### src/rtl/alu_issuer.sv
`default_nettype none
// ============================================================================
//  Module   : alu_issuer
//  Purpose  : Decodes one RV32I ALU-class instruction at a time, drives the
//             operands and op code to an external combinational ALU, then
//             captures and holds the result until downstream takes it.
//             Define ALU_ISSUER_BRANCH_EN to also issue BEQ/BNE as SUB.
//  Revision : 1.0  initial release
// ============================================================================
module alu_issuer (
    input  logic        clock,
    input  logic        reset_n,
    input  logic        instrValid,
    output logic        instrReady,
    input  logic [31:0] instruction,
    input  logic [31:0] rs1Data,
    input  logic [31:0] rs2Data,
    output logic [3:0]  ALUControl,
    output logic [31:0] input1,
    output logic [31:0] input2,
    input  logic [31:0] ALUOut,
    input  logic        zero,
    output logic        resultValid,
    input  logic        resultReady,
    output logic [31:0] result,
    output logic        resultZero,
    output logic        illegal
);

    localparam logic [6:0] c_OP_REG    = 7'b0110011;
    localparam logic [6:0] c_OP_IMM    = 7'b0010011;
    localparam logic [6:0] c_OP_LOAD   = 7'b0000011;
    localparam logic [6:0] c_OP_STORE  = 7'b0100011;
`ifdef ALU_ISSUER_BRANCH_EN
    localparam logic [6:0] c_OP_BRANCH = 7'b1100011;
`endif

    localparam logic [3:0] c_ALU_AND  = 4'b0000;
    localparam logic [3:0] c_ALU_OR   = 4'b0001;
    localparam logic [3:0] c_ALU_ADD  = 4'b0010;
    localparam logic [3:0] c_ALU_SUB  = 4'b0110;
    localparam logic [3:0] c_ALU_SLT  = 4'b0111;
    localparam logic [3:0] c_ALU_NONE = 4'b1111;

    typedef enum logic [1:0] {
        S_IDLE = 2'd0,
        S_EXEC = 2'd1,
        S_RESP = 2'd2
    } state_t;

    state_t      r_state;
    state_t      w_state_next;

    logic [3:0]  r_alu_ctrl;
    logic [31:0] r_in1;
    logic [31:0] r_in2;
    logic [31:0] r_result;
    logic        r_res_zero;
    logic        r_illegal;
    logic        r_inv_zero;

    logic        w_legal;
    logic [3:0]  w_ctrl;
    logic [31:0] w_in2;
    logic        w_inv_zero;
    logic [6:0]  w_opcode;
    logic [2:0]  w_funct3;
    logic [6:0]  w_funct7;
    logic [31:0] w_imm_i;
    logic [31:0] w_imm_s;
    logic        w_unused_bits;

    assign w_opcode      = instruction[6:0];
    assign w_funct3      = instruction[14:12];
    assign w_funct7      = instruction[31:25];
    assign w_imm_i       = {{20{instruction[31]}}, instruction[31:20]};
    assign w_imm_s       = {{20{instruction[31]}}, instruction[31:25], instruction[11:7]};
    // Register-number fields are resolved upstream; only operands arrive here.
    assign w_unused_bits = &{1'b0, instruction[19:15]};

    always_comb begin
        w_legal    = 1'b0;
        w_ctrl     = c_ALU_NONE;
        w_in2      = rs2Data;
        w_inv_zero = 1'b0;
        case (w_opcode)
            c_OP_REG: begin
                w_legal = 1'b1;
                if (w_funct7 == 7'b0000000) begin
                    case (w_funct3)
                        3'b000:  w_ctrl = c_ALU_ADD;
                        3'b111:  w_ctrl = c_ALU_AND;
                        3'b110:  w_ctrl = c_ALU_OR;
                        3'b010:  w_ctrl = c_ALU_SLT;
                        default: w_legal = 1'b0;
                    endcase
                end else if (w_funct7 == 7'b0100000 && w_funct3 == 3'b000) begin
                    w_ctrl = c_ALU_SUB;
                end else begin
                    w_legal = 1'b0;
                end
            end
            c_OP_IMM: begin
                w_legal = 1'b1;
                w_in2   = w_imm_i;
                case (w_funct3)
                    3'b000:  w_ctrl = c_ALU_ADD;
                    3'b111:  w_ctrl = c_ALU_AND;
                    3'b110:  w_ctrl = c_ALU_OR;
                    3'b010:  w_ctrl = c_ALU_SLT;
                    default: w_legal = 1'b0;
                endcase
            end
            c_OP_LOAD: begin
                w_legal = 1'b1;
                w_ctrl  = c_ALU_ADD;
                w_in2   = w_imm_i;
            end
            c_OP_STORE: begin
                w_legal = 1'b1;
                w_ctrl  = c_ALU_ADD;
                w_in2   = w_imm_s;
            end
`ifdef ALU_ISSUER_BRANCH_EN
            // Branches compare by subtraction; BNE reports the inverted flag.
            c_OP_BRANCH: begin
                if (w_funct3 == 3'b000 || w_funct3 == 3'b001) begin
                    w_legal    = 1'b1;
                    w_ctrl     = c_ALU_SUB;
                    w_inv_zero = w_funct3[0];
                end
            end
`endif
            default: w_legal = 1'b0;
        endcase
    end

    always_ff @(posedge clock or negedge reset_n) begin
        if (!reset_n) begin
            r_state <= S_IDLE;
        end else begin
            r_state <= w_state_next;
        end
    end

    always_comb begin
        w_state_next = r_state;
        instrReady   = 1'b0;
        resultValid  = 1'b0;
        case (r_state)
            S_IDLE: begin
                instrReady = 1'b1;
                if (instrValid) begin
                    w_state_next = w_legal ? S_EXEC : S_RESP;
                end
            end
            S_EXEC: begin
                w_state_next = S_RESP;
            end
            S_RESP: begin
                resultValid = 1'b1;
                if (resultReady) begin
                    w_state_next = S_IDLE;
                end
            end
            default: w_state_next = S_IDLE;
        endcase
    end

    always_ff @(posedge clock or negedge reset_n) begin
        if (!reset_n) begin
            r_alu_ctrl <= c_ALU_NONE;
            r_in1      <= 32'd0;
            r_in2      <= 32'd0;
            r_result   <= 32'd0;
            r_res_zero <= 1'b0;
            r_illegal  <= 1'b0;
            r_inv_zero <= 1'b0;
        end else begin
            case (r_state)
                S_IDLE: begin
                    if (instrValid) begin
                        if (w_legal) begin
                            r_alu_ctrl <= w_ctrl;
                            r_in1      <= rs1Data;
                            r_in2      <= w_in2;
                            r_inv_zero <= w_inv_zero;
                        end else begin
                            r_alu_ctrl <= c_ALU_NONE;
                            r_result   <= 32'd0;
                            r_res_zero <= 1'b1;
                            r_illegal  <= 1'b1;
                        end
                    end
                end
                S_EXEC: begin
                    r_result   <= ALUOut;
                    r_res_zero <= zero ^ r_inv_zero;
                    r_illegal  <= 1'b0;
                end
                default: ;
            endcase
        end
    end

    assign ALUControl = r_alu_ctrl;
    assign input1     = r_in1;
    assign input2     = r_in2;
    assign result     = r_result;
    assign resultZero = r_res_zero;
    assign illegal    = r_illegal;

endmodule
`default_nettype wire

### config.mk
export PLATFORM = ihp-sg13g2
export DESIGN_NAME = alu_issuer
export DESIGN_NICKNAME = d
export VERILOG_FILES = /design/src/rtl/alu_issuer.sv
export SDC_FILE = /design/constraint.sdc
export NUM_CORES = 1
export LEC_CHECK = 0
export BUFFER_PORTS_ARGS = -buffer_cell sg13g2_buf_2
export CORE_ASPECT_RATIO = 0.6
export CORE_MARGIN = 20
export CORE_UTILIZATION = 25
export DETAILED_ROUTE_END_ITERATION = 10
export PLACE_DENSITY = 0.55
export SLEW_MARGIN = 20
export SYNTH_ARGS = -nofsm -noshare
export SYNTH_HDL_FRONTEND = slang
export SYNTH_SLANG_ARGS = --single-unit
### constraint.sdc
create_clock -name clock -period 1.7 [get_ports clock]
set_clock_uncertainty 0.05 [all_clocks]
set_input_delay 0 -clock clock [delete_from_list [all_inputs] [get_ports clock]]
set_output_delay 0 -clock clock [all_outputs]
set_load 0.1 [all_outputs]
==> impl_metrics.env, run 1 <==
export IMPL_outcome="complete, but fails checks"
export IMPL_violations="fanout limit"
export IMPL_post_cts_setup_buffers=0
export IMPL_p_int_mw=5.393
export IMPL_regToRegEndpoint="input2[18]"
export IMPL_grt_pass1_vias=4629
export IMPL_tightestPinTransition_ns=0.4057
export IMPL_yosysUniqueCellTypes=23
export IMPL_cts_sinks=104
export IMPL_syn_cell_area_um2=8597
export IMPL_min_period_over_period_pct=89.06
export IMPL_arrival_ns=1.64
export IMPL_synth_warnings=1
export IMPL_maxSlewViolCount=0
export IMPL_hold_buffers=116
export IMPL_clk_latency_ns=0.30
export IMPL_reg2reg_slack_ns=0.31
export IMPL_layoutNonFillerInstCount=771
export IMPL_post_synth_cell_area_avg_um2=23.17
export IMPL_grt_use_metal2_pct=14.73
export IMPL_grtUsagemetal4_pct=0
export IMPL_p_switching_mw=1.605
export IMPL_combPwrFrac_pct=17.9
export IMPL_syn_nets=504
export IMPL_powerDensity_nw_per_um2=519.0
export IMPL_dieArea_um2=51310
export IMPL_p_sw_share_pct=22.93
export IMPL_ys_seq_area_share_pct=59.27
export IMPL_initial_core_util_pct=25.71
export IMPL_drtAntennaViolNets=0
export IMPL_via_per_inst=5.363
export IMPL_gp_congestion=0.5421
export IMPL_maxSlewHeadroom_pct=83.82
export IMPL_r2r_cells=7
export IMPL_clkPwrFrac_pct=30.7
export IMPL_fp_dieW_um=279.4
export IMPL_nWellTaps=0
export IMPL_drive_above_1_share_pct=34.24
export IMPL_drc=0
export IMPL_grt_use_total_pct=5.959
export IMPL_grt_pass1_wl_mm=34.30
export IMPL_pwr_share_seq_pct=51.4
export IMPL_setup_tns_ns=0
export IMPL_vdd_drop_max_uv=3092
export IMPL_top_usage_layer="Metal2"
export IMPL_hold_violations=0
export IMPL_drv_fanout=1
export IMPL_power_mw=7.000
export IMPL_crit_path_end_kind="register"
export IMPL_setup_viol=0
export IMPL_core_area_um2=33430
export IMPL_nets=898
export IMPL_fin_util_pct=40.35
export IMPL_whs_ns=0.03647
export IMPL_area_growth_pct=56.90
export IMPL_dp_hpwl_mm=18.23
export IMPL_cap_violations=0
export IMPL_n_fill_cell=1987
export IMPL_clk_pin_slew_ns=0.03
export IMPL_dp_cells=630
export IMPL_critPathKind="in -> reg"
export IMPL_cts_resized=0
export IMPL_grt_max_degree=17
export IMPL_reg2reg_from="r_state[0]"
export IMPL_clockBufferDepth=2
export IMPL_crit_fanout=8
export IMPL_cp_start_kind="input port"
export IMPL_cts_tree="done"
export IMPL_wl_per_cell_um=30.42
export IMPL_cp_required_ns=1.83
export IMPL_overflow=0
export IMPL_io_pins=237
export IMPL_drt_iter0_drc=166
export IMPL_antenna_found_initial=0
export IMPL_use_metal3_pct=9.633
export IMPL_diodes=0
export IMPL_max_freq_mhz=660.5
export IMPL_drt_first_pass_iters=4
export IMPL_cts_buffers=17
export IMPL_hp_class="in -> async"
export IMPL_rsz0062_at_grt="false"
export IMPL_final_common_cell="buf_2"
export IMPL_rows=37
export IMPL_synth_ff_type="dfrbpq_1"
export IMPL_vias=4135
export IMPL_mostFrequentLayoutCells="238 x buf_2, 116 x dlygate4sd3_1, 104 x dfrbpq_1"
export IMPL_drt_total_wl_mm=23.45
export IMPL_cts_root_buf="buf_8"
export IMPL_htreeDepth=4
export IMPL_synth_seq_cells=104
export IMPL_port_buffers=231
export IMPL_leakage_nw=1373
export IMPL_die_y_um=183.6
export IMPL_synthCells=371
export IMPL_crit_start="instruction[13]"
export IMPL_finalCriticalPeriod_ns=1.514
[cell families (layout without fill, tap and decap cells)]
kind of cell / after synthesis / after routing / synth area share (%)
and+or+nand+nor: 81 / 81 / 8.337
muxes: 101 / 101 / 21.32
DFF: 104 / 104 / 59.27
AOI/OAI and AO/OA: 47 / 47 / 6.352
buffers and inverters: 38 / 438 / 4.728
[power groups by stage]
stage                     Combinational (mW)  Clock (mW)  Sequential, mW
after global routing                    1.31        2.31            3.61
after floorplan                        0.208           0            4.18
final                                   1.25        2.15            3.60
after detailed placement                1.09           0            3.63
after CTS                               1.26        2.22            3.60
after global placement                  1.09           0            3.62
[cell usage after synthesis, drive strengths merged (2+ instances only)]
library cell    n  area (µm²)
a22oi           3       32.55
nor3            2       32.66
inv            15       81.65
nand2          12       90.72
nand3           7       63.50
nor2           15       112.5
o21ai          15       136.1
mux2          101        1833
a221oi          7       101.6
a21o           21       266.7
buf            23       324.8
or2             5       45.36
dfrbpq        104        5095
nand2b          2       18.14
and2           35       317.5
[area by class of cell]
cell class | instances | area (µm²) | area share, %
inverter | 15 | 81.65 | 0.6053
clock buffer | 17 | 749.3 | 5.556
clock inverter | 8 | 43.55 | 0.3228
timing repair buffer | 398 | 4420 | 32.77
multi-input combinational | 229 | 3099 | 22.98
sequential | 104 | 5095 | 37.77
[worst max path at each step]
stage                 endpoint  cells after the start  slack, ns
CTS                 result[20]                      9       0.17
floorplan            input1[0]                      7       0.17
global placement    result[19]                      8       0.11
detailed placement  result[20]                      8       0.11
global route        result[20]                      9       0.06
finish              result[20]                      9       0.19
[per-stage QoR]
step	setup WS (ns)	area, µm²
2_1_floorplan	0.1707	8600
3_3_place_gp	0.1110	10800
3_5_place_dp	0.1085	10800
4_1_cts	0.1673	13490
5_1_grt	0.05548	13490
6_report	0.1859	13490
[routing by layer]
metal   routed length (µm)  part of all wire, %  up-vias
Metal1                   -                    -     2161
Metal2               12750                   54     1918
Metal3               10470                   45       56
Metal4                 227                 0.97        0
Metal5                   0                    0        -
[critical path: stages]
cell           delay (ns)
dlygate4sd3_1        0.35
buf_2                0.09
nand2_1              0.13
a22oi_1              0.11
a221oi_1             0.17
o21ai_1              0.28
buf_1                0.21
buf_1                0.18
and2_1               0.12
[sequential cells by signal, indices dropped and copies added (netlist names)]
name        cells
result         32
illegal         1
resultZero      1
input1         32
input2         32
r_state         2
ALUControl      4
No activity file was read; power rests on OpenSTA's default activity.
==> run 2: changes to the inputs <==
Settings changed: PLACE_DENSITY 0.55 to unset.
==> run 2 against run 1 <==
The run still ends with fanout limit unresolved; utilization about the same; worst setup slack worse by 0.00083 ns; clock power about the same; maximum frequency is essentially flat; sequential share of layout area barely moved; clock-buffer cell count stayed put; critical endpoint is now input1[18].
==> impl_metrics.env, run 2 (synthesis gave the netlist of run 1 again) <==
export IMPL_setup_viol=0
export IMPL_overflow=0
export IMPL_arrival_ns=1.64
export IMPL_gp_congestion=0.5640
export IMPL_die_y_um=183.6
export IMPL_fin_util_pct=40.32
export IMPL_rsz0062_at_grt="false"
export IMPL_whs_ns=0.02971
export IMPL_clockBufferDepth=2
export IMPL_layoutNonFillerInstCount=772
export IMPL_finalCriticalPeriod_ns=1.515
export IMPL_io_pins=237
export IMPL_clk_latency_ns=0.29
export IMPL_n_fill_cell=1997
export IMPL_nWellTaps=0
export IMPL_dp_hpwl_mm=17.90
export IMPL_initial_core_util_pct=25.71
export IMPL_cp_start_kind="input port"
export IMPL_tightestPinTransition_ns=0.3741
export IMPL_cpPeakStageDelay_ns=0.36
export IMPL_diodes=0
export IMPL_drc=0
export IMPL_vias=4136
export IMPL_violations="fanout limit"
export IMPL_final_common_cell="buf_2"
export IMPL_grt_pass1_wl_mm=35.09
export IMPL_mostFrequentLayoutCells="238 x buf_2, 116 x dlygate4sd3_1, 104 x dfrbpq_1"
export IMPL_power_mw=7.009
export IMPL_maxSlewViolCount=0
export IMPL_antenna_found_initial=0
export IMPL_grt_use_total_pct=6.099
export IMPL_grt_max_degree=17
export IMPL_crit_path_end_kind="register"
export IMPL_cts_sinks=104
export IMPL_drtAntennaViolNets=0
export IMPL_wl_per_cell_um=31.16
export IMPL_setup_tns_ns=0
export IMPL_drive_above_1_share_pct=34.07
export IMPL_critPathKind="in -> reg"
export IMPL_cap_violations=0
export IMPL_cts_root_buf="buf_8"
export IMPL_port_buffers=231
export IMPL_grt_pass1_vias=4672
export IMPL_fp_dieW_um=279.4
export IMPL_leakage_nw=1370
export IMPL_hold_violations=0
export IMPL_drt_iter0_drc=175
export IMPL_area_growth_pct=56.80
export IMPL_maxSlewHeadroom_pct=85.08
export IMPL_dieArea_um2=51310
export IMPL_crit_fanout=8
export IMPL_slowest_stage="dlygate4sd3_1"
export IMPL_outcome="complete, but fails checks"
export IMPL_nets=899
export IMPL_drv_fanout=1
export IMPL_clk_pin_slew_ns=0.03
export IMPL_hp_class="in -> reg"
export IMPL_cp_common_cell="buf_2"
export IMPL_via_per_inst=5.358
export IMPL_cts_resized=0
export IMPL_cp_required_ns=1.82
export IMPL_core_area_um2=33430
export IMPL_rows=37
export IMPL_drt_total_wl_mm=24.06
export IMPL_htreeDepth=4
export IMPL_min_period_over_period_pct=89.11
export IMPL_max_freq_mhz=660.1
export IMPL_drt_first_pass_iters=4
export IMPL_worstPathCellList="dlygate4sd3_1, buf_2, nand2_1, a22oi_1, a221oi_1, nor2_2, buf_2, buf_2, mux2_1"
export IMPL_cts_buffers=17
export IMPL_cts_tree="done"
export IMPL_vdd_drop_max_uv=6507
export IMPL_dp_cells=631
export IMPL_powerDensity_nw_per_um2=520.0
## run 2: cell types whose count changed in the layout (fill, tap and decap cells not counted), sizes merged
cell / previous run / this run
buf: 299 / 300
## run 2: report_power, final
group | internal [mW] | switching [mW] | total, mW
Clock | 1.42 | 0.736 | 2.16
Sequential | 3.54 | 0.0583 | 3.60
Combinational | 0.433 | 0.821 | 1.25
Total | 5.39 | 1.62 | 7.01
## run 2: path summary, 6_finish.rpt
path	slack, ns	to	start	depth (start not counted)
min reg2reg	0.24	illegal	illegal	2
max in group asynchronous	1.14	input2[19]	reset_n	3
max reg2reg	0.23	input1[18]	r_state[0]	7
min	0.03	ALUControl[2]	instrValid	4
min in group asynchronous	0.07	input1[6]	reset_n	2
max	0.19	input1[18]	instruction[13]	9
## run 2: area by class of cell
class / count / area [µm²] / area share (%)
Sequential cell: 104 / 5095 / 37.80
Timing Repair Buffer: 399 / 4411 / 32.72
Multi-Input combinational cell: 229 / 3099 / 22.99
Clock buffer: 17 / 749.3 / 5.559
Inverter: 15 / 81.65 / 0.6057
Clock inverter: 8 / 43.55 / 0.3231
## run 2: what timing repair did
action,4_1_cts,5_1_grt
setup buffers,0,0
hold buffers,116,0
endpoints found under the hold margin,101,0
## run 2: per-stage QoR
| step | setup slack (ns) | area (µm²) |
|---|---|---|
| floorplan | 0.1707 | 8600 |
| finish | 0.1851 | 13480 |
| CTS | 0.2318 | 13480 |
| global placement | 0.2703 | 10790 |
| detailed placement | 0.2325 | 10790 |
| global route | 0.07991 | 13480 |
## run 2: critical path: cells and delay by family
kind,cells,cell delay [ns]
buffers and inverters,4,0.80
AO/OA/AOI/OAI,2,0.44
AND/OR/NAND/NOR,2,0.24
multiplexers,1,0.16
## run 2: layer usage
metal | up-vias | track usage [%] | part of all wire (%) | wire (µm)
Metal5 | - | 0 | 0 | 0
Metal4 | 0 | 0.1099 | 1.6 | 387
Metal3 | 54 | 10.45 | 47 | 11290
Metal2 | 1925 | 14.23 | 51 | 12380
Metal1 | 2157 | - | - | -
